--- config.mk ---
export PLATFORM = ihp-sg13g2
export DESIGN_NAME = text_buffer_writer
export DESIGN_NICKNAME = d
export VERILOG_FILES = /design/src/rtl/text_buffer_writer.sv
export SDC_FILE = /design/constraint.sdc
export NUM_CORES = 1
export LEC_CHECK = 0
export BUFFER_PORTS_ARGS = -buffer_cell sg13g2_buf_2
export CORE_AREA = 18 18 124 127
export CTS_BUF_LIST = sg13g2_buf_8
export DETAILED_ROUTE_END_ITERATION = 7
export DIE_AREA = 0 0 142 145
export PLACE_DENSITY_LB_ADDON = 0.1
export SLEW_MARGIN = 40
export SYNTH_ARGS = -nofsm -noshare
export SYNTH_HDL_FRONTEND = slang
export SYNTH_SLANG_ARGS = --single-unit
export TNS_END_PERCENT = 5
--- constraint.sdc ---
create_clock -name clk -period 1.2 [get_ports clk]
set_input_delay 0.18 -clock clk [delete_from_list [all_inputs] [get_ports clk]]
set_output_delay 0.18 -clock clk [all_outputs]
set_load 0.03 [all_outputs]
--- src/rtl/text_buffer_writer.sv ---
// text_buffer_writer: turns an ASCII stream into cursor-tracked text-buffer cell writes,
// handling LF/CR/BS/FF and clearing rows or the whole screen with spaces.
module text_buffer_writer #(
  parameter int COLS           = 80,
  parameter int ROWS           = 30,
  parameter bit CLEAR_ON_RESET = 1'b1
) (
  input  logic       clk,
  input  logic       reset,
  input  logic       in_valid,
  input  logic [6:0] in_char,
  output logic       in_ready,
  output logic       wr_en,
  output logic [6:0] wr_x,
  output logic [4:0] wr_y,
  output logic [6:0] wr_char,
  output logic [6:0] cursor_x,
  output logic [4:0] cursor_y,
  output logic       busy
);
  typedef enum logic [1:0] {IDLE, CLEAR_ROW, CLEAR_ALL} state_t;
  localparam state_t     RST_STATE = CLEAR_ON_RESET ? CLEAR_ALL : IDLE;
  localparam logic [6:0] XMAX = 7'(COLS - 1);
  localparam logic [4:0] YMAX = 5'(ROWS - 1);
  localparam logic [6:0] SP = 7'h20, LF = 7'h0A, CR = 7'h0D, BS = 7'h08, FF = 7'h0C;
  state_t     state_q, state_d;
  logic [6:0] cnt_x_q, cnt_x_d, cursor_x_q, cursor_x_d, wr_x_q, wr_x_d, wr_char_q, wr_char_d;
  logic [4:0] cnt_y_q, cnt_y_d, cursor_y_q, cursor_y_d, wr_y_q, wr_y_d;
  logic       wr_en_q, wr_en_d;
  logic       idle, acc, prt, last_x, last_y, eol;
  logic [4:0] y_adv;
  assign idle   = state_q == IDLE;
  assign acc    = in_valid && idle;
  assign prt    = in_char >= 7'h20 && in_char != 7'h7F;
  assign last_x = cnt_x_q == XMAX;
  assign last_y = cnt_y_q == YMAX;
  assign eol    = cursor_x_q == XMAX;
  assign y_adv  = cursor_y_q == YMAX ? 5'd0 : cursor_y_q + 5'd1;
  always_ff @(posedge clk or negedge reset) begin
    if (!reset) begin
      state_q    <= RST_STATE;
      cnt_x_q    <= '0;
      cnt_y_q    <= '0;
      cursor_x_q <= '0;
      cursor_y_q <= '0;
      wr_en_q    <= 1'b0;
      wr_x_q     <= '0;
      wr_y_q     <= '0;
      wr_char_q  <= SP;
    end else begin
      state_q    <= state_d;
      cnt_x_q    <= cnt_x_d;
      cnt_y_q    <= cnt_y_d;
      cursor_x_q <= cursor_x_d;
      cursor_y_q <= cursor_y_d;
      wr_en_q    <= wr_en_d;
      wr_x_q     <= wr_x_d;
      wr_y_q     <= wr_y_d;
      wr_char_q  <= wr_char_d;
    end
  end
  always_comb begin
    state_d = state_q;
    case (state_q)
      IDLE:      if (acc) state_d = (in_char == LF || (prt && eol)) ? CLEAR_ROW :
                                    in_char == FF ? CLEAR_ALL : IDLE;
      CLEAR_ROW: if (last_x) state_d = IDLE;
      CLEAR_ALL: if (last_x && last_y) state_d = IDLE;
      default:   state_d = IDLE;
    endcase
  end
  // Clear counters sit at zero in IDLE so every clear starts from column/row 0.
  always_comb begin
    cursor_x_d = cursor_x_q;
    cursor_y_d = cursor_y_q;
    cnt_x_d    = (idle || last_x) ? 7'd0 : cnt_x_q + 7'd1;
    cnt_y_d    = state_q != CLEAR_ALL ? 5'd0 : last_x ? (last_y ? 5'd0 : cnt_y_q + 5'd1) : cnt_y_q;
    wr_en_d    = !idle;
    wr_x_d     = idle ? wr_x_q : cnt_x_q;
    wr_y_d     = state_q == CLEAR_ALL ? cnt_y_q : state_q == CLEAR_ROW ? cursor_y_q : wr_y_q;
    wr_char_d  = idle ? wr_char_q : SP;
    if (acc) begin
      if (prt) begin
        wr_en_d    = 1'b1;
        wr_x_d     = cursor_x_q;
        wr_y_d     = cursor_y_q;
        wr_char_d  = in_char;
        cursor_x_d = eol ? 7'd0 : cursor_x_q + 7'd1;
        cursor_y_d = eol ? y_adv : cursor_y_q;
      end else if (in_char == LF) begin
        cursor_x_d = 7'd0;
        cursor_y_d = y_adv;
      end else if (in_char == CR) begin
        cursor_x_d = 7'd0;
      end else if (in_char == BS && cursor_x_q != 7'd0) begin
        cursor_x_d = cursor_x_q - 7'd1;
        wr_en_d    = 1'b1;
        wr_x_d     = cursor_x_q - 7'd1;
        wr_y_d     = cursor_y_q;
        wr_char_d  = SP;
      end else if (in_char == FF) begin
        cursor_x_d = 7'd0;
        cursor_y_d = 5'd0;
      end
    end
  end
  assign in_ready = reset && idle;
  assign busy     = !in_ready;
  assign wr_en    = wr_en_q;
  assign wr_x     = wr_x_q;
  assign wr_y     = wr_y_q;
  assign wr_char  = wr_char_q;
  assign cursor_x = cursor_x_q;
  assign cursor_y = cursor_y_q;
endmodule
--- ihp-sg13g2_excerpts/config.mk ---
# Excerpt of ihp-sg13g2/config.mk
# The design's config.mk overrides what is set with ?=.
export DONT_USE_CELLS += \
sg13g2_lgcp_1 \
sg13g2_sighold \
sg13g2_slgcp_1 \
sg13g2_dfrbp_2
export IO_PLACER_V ?= Metal2
export IO_PLACER_H ?= Metal3
export MIN_ROUTING_LAYER    ?= Metal2
export MAX_ROUTING_LAYER    ?= Metal5
--- ihp-sg13g2_excerpts/tech.lef ---
# Excerpt of ihp-sg13g2/lef/sg13g2_tech.lef
LAYER Metal1
  TYPE ROUTING ;
  DIRECTION HORIZONTAL ;
  PITCH 0.42 ;
  WIDTH 0.16 ;
END Metal1
LAYER Metal2
  TYPE ROUTING ;
  DIRECTION VERTICAL ;
  PITCH 0.48 ;
  WIDTH 0.20 ;
END Metal2
LAYER Metal3
  TYPE ROUTING ;
  DIRECTION HORIZONTAL ;
  PITCH 0.42 ;
  WIDTH 0.20 ;
END Metal3
LAYER Metal4
  TYPE ROUTING ;
  DIRECTION VERTICAL ;
  PITCH 0.48 ;
  WIDTH 0.20 ;
END Metal4
LAYER Metal5
  TYPE ROUTING ;
  DIRECTION HORIZONTAL ;
  PITCH 0.42 ;
  WIDTH 0.20 ;
END Metal5
# Excerpt of ihp-sg13g2/lef/sg13g2_stdcell.lef
SITE CoreSite
  CLASS CORE ;
  SIZE 0.48 BY 3.78 ;
END CoreSite
--- ihp-sg13g2_excerpts/setRC.tcl ---
# Excerpt of ihp-sg13g2/setRC.tcl
# Resistance in kohm and capacitance in pF, per um of wire. Final timing uses extracted values instead.
set_layer_rc -layer Metal2 -resistance 2.53519E-03 -capacitance 1.69121E-04
set_layer_rc -layer Metal3 -resistance 1.54329E-03 -capacitance 1.82832E-04
set_layer_rc -layer Metal4 -resistance 6.31424E-04 -capacitance 1.66454E-04
set_layer_rc -layer Metal5 -resistance 6.84051E-04 -capacitance 8.57431E-05
set_wire_rc -signal -resistance 2.07259E-03 -capacitance 1.73072E-04
set_wire_rc -clock -resistance 2.48603E-03 -capacitance 1.44812E-04
--- ihp-sg13g2_excerpts/cells.lib ---
/* Excerpt of the cell library that the flow read, with its values unchanged. Cells: for some kinds
   of gate, the type with the most instances after synthesis. It also covers part of the worst setup
   path after synthesis. Delay tables are given for some arcs of that path, cut to the rows and
   columns near its slews and loads. Other cells, attributes and tables are omitted. */
/* ihp-sg13g2/lib/sg13g2_stdcell_typ_1p20V_25C.lib */
library (sg13g2_stdcell_typ_1p20V_25C) {
  delay_model : table_lookup;
  capacitive_load_unit (1,pf);
  leakage_power_unit : "1pW";
  time_unit : "1ns";
  voltage_unit : "1V";
  input_threshold_pct_fall : 50;
  input_threshold_pct_rise : 50;
  nom_temperature : 25;
  nom_voltage : 1.2;
  output_threshold_pct_fall : 50;
  output_threshold_pct_rise : 50;
  slew_lower_threshold_pct_fall : 20;
  slew_lower_threshold_pct_rise : 20;
  slew_upper_threshold_pct_fall : 80;
  slew_upper_threshold_pct_rise : 80;
  operating_conditions (sg13g2_stdcell_typ_1p20V_25C) {
    process : 1;
    temperature : 25;
    voltage : 1.2;
  }
  lu_table_template (TIMING_DELAY_7x7ds1) {
    variable_1 : input_net_transition;
    variable_2 : total_output_net_capacitance;
  }
  cell (sg13g2_a21oi_2) {
    area : 14.5152;
    pin (Y) {
      direction : "output";
      function : "!((A1*A2)+B1)";
      max_capacitance : 0.6;
      timing () {
        related_pin : "A2";
        timing_sense : negative_unate;
        timing_type : combinational;
        cell_rise (TIMING_DELAY_7x7ds1) {
          index_1 ("0.0186, 0.0966");
          index_2 ("0.001, 0.0468");
          values ( \
            "0.0509954, 0.185723", \
            "0.0785486, 0.218856" \
          );
        }
      }
    }
    pin (A1) {
      direction : "input";
      capacitance : 0.00581304;
    }
    pin (A2) {
      direction : "input";
      capacitance : 0.00608028;
    }
    pin (B1) {
      direction : "input";
      capacitance : 0.00564011;
    }
  }
  cell (sg13g2_a22oi_1) {
    area : 10.8486;
    cell_leakage_power : 138.865;
    pin (Y) {
      direction : "output";
      function : "!((A1*A2)+(B1*B2))";
      max_capacitance : 0.3;
    }
    pin (A1) {
      direction : "input";
      capacitance : 0.00310361;
    }
    pin (A2) {
      direction : "input";
      capacitance : 0.00309569;
    }
    pin (B1) {
      direction : "input";
      capacitance : 0.00303787;
    }
    pin (B2) {
      direction : "input";
      capacitance : 0.00301539;
    }
  }
  cell (sg13g2_and4_1) {
    area : 14.5152;
    pin (X) {
      direction : "output";
      function : "(A*B*C*D)";
      max_capacitance : 0.3;
      timing () {
        related_pin : "D";
        timing_sense : positive_unate;
        timing_type : combinational;
        cell_rise (TIMING_DELAY_7x7ds1) {
          index_1 ("0.0186, 0.0966");
          index_2 ("0.001, 0.0234, 0.039");
          values ( \
            "0.139669, 0.222515, 0.268042", \
            "0.167619, 0.250848, 0.296248" \
          );
        }
      }
    }
    pin (A) {
      direction : "input";
      capacitance : 0.00236977;
    }
    pin (B) {
      direction : "input";
      capacitance : 0.00249579;
    }
    pin (C) {
      direction : "input";
      capacitance : 0.00249119;
    }
    pin (D) {
      direction : "input";
      capacitance : 0.00249915;
    }
  }
  cell (sg13g2_buf_4) {
    area : 14.5152;
    pin (X) {
      direction : "output";
      function : "A";
      max_capacitance : 1.2;
      timing () {
        related_pin : "A";
        timing_sense : positive_unate;
        timing_type : combinational;
        cell_rise (TIMING_DELAY_7x7ds1) {
          index_1 ("0.0966, 0.174");
          index_2 ("0.001, 0.0936");
          values ( \
            "0.112562, 0.189354", \
            "0.142069, 0.221334" \
          );
        }
      }
    }
    pin (A) {
      direction : "input";
      capacitance : 0.00370215;
    }
  }
  cell (sg13g2_dfrbpq_1) {
    area : 48.9888;
    cell_leakage_power : 510.516;
    pin (Q) {
      direction : "output";
      function : "IQ";
      max_capacitance : 0.3;
      timing () {
        related_pin : "CLK";
        timing_sense : non_unate;
        timing_type : rising_edge;
        cell_rise (TIMING_DELAY_7x7ds1) {
          index_1 ("0.0186, 0.0966");
          index_2 ("0.001, 0.0234, 0.039");
          values ( \
            "0.156312, 0.221556, 0.264872", \
            "0.193883, 0.259702, 0.303134" \
          );
        }
      }
    }
    pin (CLK) {
      direction : "input";
      capacitance : 0.00276968;
    }
    pin (D) {
      direction : "input";
      capacitance : 0.00141962;
    }
    pin (RESET_B) {
      direction : "input";
      capacitance : 0.00508666;
    }
    ff (IQ,IQN) {
      clear : "RESET_B'";
      clocked_on : "CLK";
      next_state : "D";
    }
  }
  cell (sg13g2_nand2_1) {
    area : 7.2576;
    cell_leakage_power : 81.2456;
    pin (Y) {
      direction : "output";
      function : "!(A*B)";
      max_capacitance : 0.3;
      timing () {
        related_pin : "A";
        timing_sense : negative_unate;
        timing_type : combinational;
        cell_fall (TIMING_DELAY_7x7ds1) {
          index_1 ("0.0186, 0.0966, 0.174, 0.3294");
          index_2 ("0.001, 0.0234");
          values ( \
            "0.0301493, 0.124142", \
            "0.0529312, 0.165599", \
            "0.0657727, 0.201198", \
            "0.083334, 0.257155" \
          );
        }
      }
    }
    pin (A) {
      direction : "input";
      capacitance : 0.00288593;
    }
    pin (B) {
      direction : "input";
      capacitance : 0.00297812;
    }
  }
  cell (sg13g2_nor2_1) {
    area : 7.2576;
    cell_leakage_power : 82.9235;
    pin (Y) {
      direction : "output";
      function : "!(A+B)";
      max_capacitance : 0.3;
    }
    pin (A) {
      direction : "input";
      capacitance : 0.00304068;
    }
    pin (B) {
      direction : "input";
      capacitance : 0.00291906;
    }
  }
  cell (sg13g2_o21ai_1) {
    area : 9.072;
    cell_leakage_power : 126.64;
    pin (Y) {
      direction : "output";
      function : "!((A1+A2)*B1)";
      max_capacitance : 0.3;
      timing () {
        related_pin : "A2";
        timing_sense : negative_unate;
        timing_type : combinational;
        cell_rise (TIMING_DELAY_7x7ds1) {
          index_1 ("0.0186, 0.0966");
          index_2 ("0.001, 0.0234");
          values ( \
            "0.0584838, 0.216364", \
            "0.0878974, 0.251992" \
          );
        }
      }
    }
    pin (A1) {
      direction : "input";
      capacitance : 0.00337155;
    }
    pin (A2) {
      direction : "input";
      capacitance : 0.0033406;
    }
    pin (B1) {
      direction : "input";
      capacitance : 0.00320963;
    }
  }
  cell (sg13g2_or3_1) {
    area : 12.7008;
    pin (X) {
      direction : "output";
      function : "(A+B+C)";
      max_capacitance : 0.3;
      timing () {
        related_pin : "B";
        timing_sense : positive_unate;
        timing_type : combinational;
        cell_fall (TIMING_DELAY_7x7ds1) {
          index_1 ("0.0966, 0.174");
          index_2 ("0.001, 0.0234, 0.039");
          values ( \
            "0.156272, 0.231527, 0.269774", \
            "0.177169, 0.254006, 0.292505" \
          );
        }
      }
    }
    pin (A) {
      direction : "input";
      capacitance : 0.00259423;
    }
    pin (B) {
      direction : "input";
      capacitance : 0.00252763;
    }
    pin (C) {
      direction : "input";
      capacitance : 0.00240308;
    }
  }
}
; ---- Word-level counts from Yosys, hierarchy flattened
; Index checks and enable logic that the tools add are counted.
[totals]
reg_bits = 46
inputBits = 10
output_inout_bits = 34
word_cells = 98
[op_classes]
n_addsub = 5
magnitude_cmp = 1
n_eq_ne = 18
muxes = 47
n_reduce_logical = 18
[ops]
columns = op, n
row1 = 7-bit 2-to-1 mux, 19
row2 = 5-bit 2-to-1 mux, 17
row3 = 7-bit by 4-bit == test with 1-bit output (second input constant), 4
row4 = 7-bit by 1-bit adder with 7-bit output (second input constant), 2
row5 = 7-bit == test (second input constant), 2
row6 = 5-bit by 1-bit adder with 5-bit output (second input constant), 2
row7 = 5-bit == test (second input constant), 2
row8 = 2-bit 2-to-1 mux, 5
row9 = 7-bit by 6-bit >= comparator with 1-bit output (second input constant), 1
row10 = 7-bit inequality test (second input constant), 1
row11 = 7-bit nonzero test, 1
row12 = 7-bit by 1-bit subtractor with 7-bit output (second input constant), 1
row13 = 1-bit logical AND, 6
row14 = 2-bit inequality test (second input constant), 3
row15 = 3-bit inequality test (second input constant), 2
row16 = 2-bit one-hot mux with 3 select lines, 1
row17 = 1-bit 2-to-1 mux, 5
row18 = 5-bit AND reduction, 1
row19 = 5-bit nonzero test, 1
row20 = 2-bit by 1-bit inequality test with 1-bit output (second input constant), 2
row21 = 3-bit AND reduction, 1
row22 = 3-bit nonzero test, 1
row23 = 2-bit by 1-bit == test with 1-bit output (second input constant), 1
row24 = 2-bit == test (second input constant), 1
row25 = other kinds (5), 7

; ---- Logic depth before layout (Yosys ltp)
[logic_depth]
ltp_word = 8
mapped_depth = 8
mapped_depth_nobuf = 6

; ---- Worst setup path before layout
; OpenSTA, ideal clock, no wires.
[synth_timing]
path_kind = register -> register
from = register cursor_x_q[3] (netlist: cursor_x[3])
to = register cursor_y_q[2] (netlist: cursor_y[2])
setup_ps = 128
t_arrival_ps = 1229
t_required_ps = 1072
path_slack_ps = -157
path_stages_with_launch = 9
n_path_buf = 2
period_less_slack_ps = 1357
cell_sequence = dfrbpq_1 > buf_4 > and4_1 > buf_2 > nand3_1 > a21oi_2 > nand2_1 > or3_1 > o21ai_1
[synth_between]
elab_chain_len = 4
word_cells_on_any_way = 6
classes_between = 3 x eq/ne / 3 x reduce/logical
[synth_rtl]
columns = item, line_no
row1 = "start, declared", 27  ; logic [6:0] cnt_x_q, cnt_x_d, cursor_x_q, cursor_x_d, wr_x_q, wr_x_d, wr_char_q, wr_char_d;
row2 = "start signal, assigned", 54  ; cursor_x_q <= cursor_x_d;
row3 = 7-bit nonzero test, 95  ; end else if (in_char == BS && cursor_x_q != 7'd0) begin
row4 = 1-bit logical AND, 95
row5 = 3-bit inequality test (no source line), -
row6 = 5-bit AND reduction (no source line) *, -
row7 = "end signal, assigned", 55  ; cursor_y_q <= cursor_y_d;
row8 = "end, declared", 28  ; logic [4:0] cnt_y_q, cnt_y_d, cursor_y_q, cursor_y_d, wr_y_q, wr_y_d;
; Every way passes the cells marked *; elsewhere a longest branch is shown, timed or not.
; A chain may end at the register's enable or synchronous reset.

; ---- Worst setup path after layout
[layout_timing]
from = register cursor_x_q[1] (netlist: cursor_x[1])
to = register cursor_y_q[2] (netlist: cursor_y[2])
; The elaborated chain is that of the path after synthesis.

; ---- The excerpt's cells in the synthesized netlist
[synth_cells_by_type]
columns = cell_type, n, area_um2
row1 = dfrbpq_1, 46, 2253.5
row2 = o21ai_1, 44, 399.2
row3 = nand2_1, 33, 239.5
row4 = nor2_1, 25, 181.4
row5 = a22oi_1, 21, 227.8
row6 = a21oi_2, 3, 43.5
row7 = and4_1, 3, 43.5
row8 = buf_4, 1, 14.5
row9 = or3_1, 1, 12.7
row10 = types not in the excerpt (21), 147, 1487.8
row11 = total, 324, 4903.5

; ---- Cell delays on the worst setup path before layout
; OpenSTA, ideal clock, no wires.
[synth_path_start]
path_kind = register -> register
launch_clk_at_ns = 0.0000
[synth_arcs]
columns = cell_type, pins, edge_in_out, input_slew_ns, fanout, load_cap_pF, arc_delay_ns
row1 = dfrbpq_1, CLK -> Q, rise -> rise, 0.0000, 2, 0.0339, 0.2415
row2 = buf_4, A -> X, rise -> rise, 0.1450, 8, 0.0269, 0.1530
row3 = and4_1, D -> X, rise -> rise, 0.0488, 1, 0.0027, 0.1566
row4 = buf_2, A -> X, rise -> rise, 0.0376, 7, 0.0210, 0.0960
row5 = nand3_1, C -> Y, rise -> fall, 0.0545, 1, 0.0060, 0.0997
row6 = a21oi_2, A2 -> Y, fall -> rise, 0.0897, 5, 0.0154, 0.1200
row7 = nand2_1, A -> Y, rise -> fall, 0.1148, 5, 0.0147, 0.1283
row8 = or3_1, B -> X, fall -> fall, 0.1066, 1, 0.0032, 0.1662
row9 = o21ai_1, A2 -> Y, fall -> rise, 0.0353, 1, 0.0014, 0.0677
[synth_path_end]
t_arrival_ns = 1.2289
t_required_ns = 1.0723
path_slack_ns = -0.1566

==> results.md <==
* I/O pin count at 44
* Critical R2R Capture: cursor_y[2]
* Max Clock Skew at 2.52 ps
* Avg Vias per Cell at 6.04
* Pre-antenna DRT Iters at 4
* H-tree level count at 3
* Final hold viol count at 0
* WL Metal4 at 185 µm
* Reg-to-reg startpoint: cursor_x[1]
* ANT nets after route at 0
* Initial DRC count at 203
* Cell Int Power at 0.00263 W
* Wire length on Metal2 at 5.34 mm
* Power, Total at 0.00311 W
* Most frequent cells in the layout: buf_1 (67), buf_2 (55), o21ai_1 (44)
* Chip Width at 142 µm
* Crit path required time at 1240 ps
* N_diodes at 0
* Setup crit end kind: flop
* Period utilisation layout at 0.989
* Switch share at 0.152
* Highest routing layer actually used: Metal5
* Syn_area_per_cell at 15.1 µm²
* Fin area at 0.00608 mm²
* Final Wtd Congestion at 0.456
* Worst slew pin tran at 242 ps
* Tap cells at 0
* Die Span Y at 145 µm
* Area Overhead vs Synth at 24.0%
* CTS tree: done
* Largest net degree at the start of global routing at 9
* Starting density of the core at 0.439
* Wire per inst at 23.2 µm
* Vias at 2698
* Worst slack, placed at -103 ps
* # rows at 28
* Routed Metal3 length at 4.82 mm
* Cell Area, Synth at 0.00490 mm²
* Synth top area cells: dfrbpq_1 (46%), o21ai_1 (8.1%), nand2_1 (4.9%)
* Count of final max-slew check failures at 0
* Port buffer count at 43
* Core footprint at 0.0112 mm²
* DR DRC count at 0
* RSZ-0062 raised after global routing: true
* Flop and latch count out of synthesis at 46
* Mapped Nets at 334
* Max Cap Viol at 0
* Crit path to: cursor_y[2]
* Static leakage at 348 nW
* Clock power frac at 0.314
* Worst setup margin at 13.2 ps
* TritonCTS Buffers at 9
* Logic pwr share at 0.034
* Sequential share of the synthesized area at 0.460
* Switch Pwr at 0.000472 W
* Dominant cell type by area after synthesis: dfrbpq_1
* CTS sink cnt at 46
* FILL cells at 643
* Clock tree buffer depth at 2
* Post-synth top area share at 0.460
* Final setup violating endpoints at 0
* Sequential Power Share at 0.651
* Max-fanout violation count at 0
* VDD IR max at 0.00898 V
* Area of placed instances at 0.00572 mm²
* Synth Instances at 324
* Total Routing Usage GR at 0.0702
* Synth warnings at 1
* Global-route wire length before repair at 16.5 mm
* Crit path kind: flop to flop
* Worst Setup SP: cursor_x[1]
* Arrival @ worst endpoint at 1230 ps
* Critical-path maximum fanout at 4
* GRT overflow at 0
* Nets at 452
* Share of cells above drive strength 1 at 0.197
* Vias in the first global route at 2767
* Synth unique cells at 30
* Relative slew slack at 0.903
* Most common cell after layout, fill and taps aside: buf_1
* Crit path time final at 1190 ps
* Worst Setup Start Kind: flop
* Clk root buf: buf_8
* Die area at 0.0206 mm²
* Max Freq at 843 MHz
* Worst reg-to-reg setup slack at 10 ps
* Post-Route WL at 10.4 mm
* Worst skew pair latency at 170 ps
* Pwr dens at 511 mW/mm²
* Register-to-Register Path Depth at 7
* Worst-path clk slew at 30 ps
* Post-cts hold buffer count at 0
* DP HPWL at 8.08 mm
* Initial antenna violation count at 0
* Status: finished clean
* Worst min-delay path class: input port to asynchronous set/reset pin
[sequential cells by signal (all words and copies together), names as in the netlist]
| name | cells |
|---|---|
| wr_x | 7 |
| cnt_y_q | 5 |
| wr_char | 7 |
| wr_y | 5 |
| state_q | 2 |
| cnt_x_q | 7 |
| cursor_x | 7 |
| wr_en | 1 |
| cursor_y | 5 |
[routing by layer]
| layer | GRT usage | vias up |
|---|---|---|
| Metal1 | - | 1428 |
| Metal2 | 0.165 | 1219 |
| Metal3 | 0.120 | 46 |
| Metal4 | 0 | 5 |
| Metal5 | 0 | - |
[through the flow]
stage	util	std cells	hold WS [ps]	setup TNS (ps)
finish	0.544	447	251	0
global route	0.544	447	235	-341
CTS	0.534	441	232	0
detailed placement	0.511	425	283	-1130
global placement	0.511	425	281	-1410
floorplan	-	324	261	-941
[cell type report]
| cell class | count | area, µm² | share of cell area |
|---|---|---|---|
| multi-input combinational | 245 | 2410 | 0.397 |
| clock inverter | 7 | 38.1 | 0.00626 |
| clock buffer | 9 | 212 | 0.0349 |
| inverter | 13 | 70.8 | 0.0116 |
| timing repair buffer | 127 | 1090 | 0.178 |
| sequential | 46 | 2260 | 0.372 |
[power groups by stage]
| stage | sequential, W | clock [W] | combinational (W) |
|---|---|---|---|
| finish | 0.00202 | 0.000977 | 0.000106 |
| global placement | 0.00204 | 0 | 0.000104 |
| global route | 0.00202 | 0.00106 | 0.000117 |
| CTS | 0.00202 | 0.000999 | 0.000105 |
| floorplan | 0.00204 | 0 | 0.0000303 |
| detailed placement | 0.00204 | 0 | 0.000104 |
[logic make-up after synthesis]
group           Yosys count  share of synthesized area
simple gates            143                      0.259
compound gates           89                      0.179
flops                    46                      0.460
buf+inv                  33                     0.0596
xor+xnor                  7                     0.0207
mux                       6                     0.0222
[worst max-delay path, cell delays in order, from the launching register on]
cell      delay, ps
dfrbpq_2        190
buf_1            80
and4_1          170
nand3_1         130
a21oi_2         140
nand2_2          80
or3_1           170
o21ai_1         100
[Yosys cell counts]
library cell	instances
nor3_1	5
and3_1	4
a21oi_2	3
nand2_2	1
a21o_1	4
nor2_1	25
or3_1	1
nor4_1	3
nand2b_1	6
buf_8	4
nor3_2	1
and2_1	12
a22oi_1	21
nand3_1	25
xor2_1	2
inv_1	13
or2_1	5
buf_1	13
nand4_1	10
nor4_2	1
nand2_1	33
nor2b_1	8
dfrbpq_1	46
buf_4	1
and4_1	3
xnor2_1	5
o21ai_1	44
a21oi_1	17
buf_2	2
mux2_1	6
[what timing repair did]
item                                   CTS  global route
gates resized for setup                  0            13
setup endpoints to repair                0            30
endpoints found under the hold margin    0             0
setup buffers                            0             6
[worst min-delay path by stage]
stage,startpoint,to
2_1_floorplan,in_char[5],wr_char[5]
3_3_place_gp,wr_char[6],wr_char[6]
3_5_place_dp,wr_char[5],wr_char[5]
4_1_cts,in_char[5],wr_char[5]
5_1_grt,reset,wr_y[0]
6_report,reset,wr_y[0]
No activity file was read; power rests on OpenSTA's default activity.
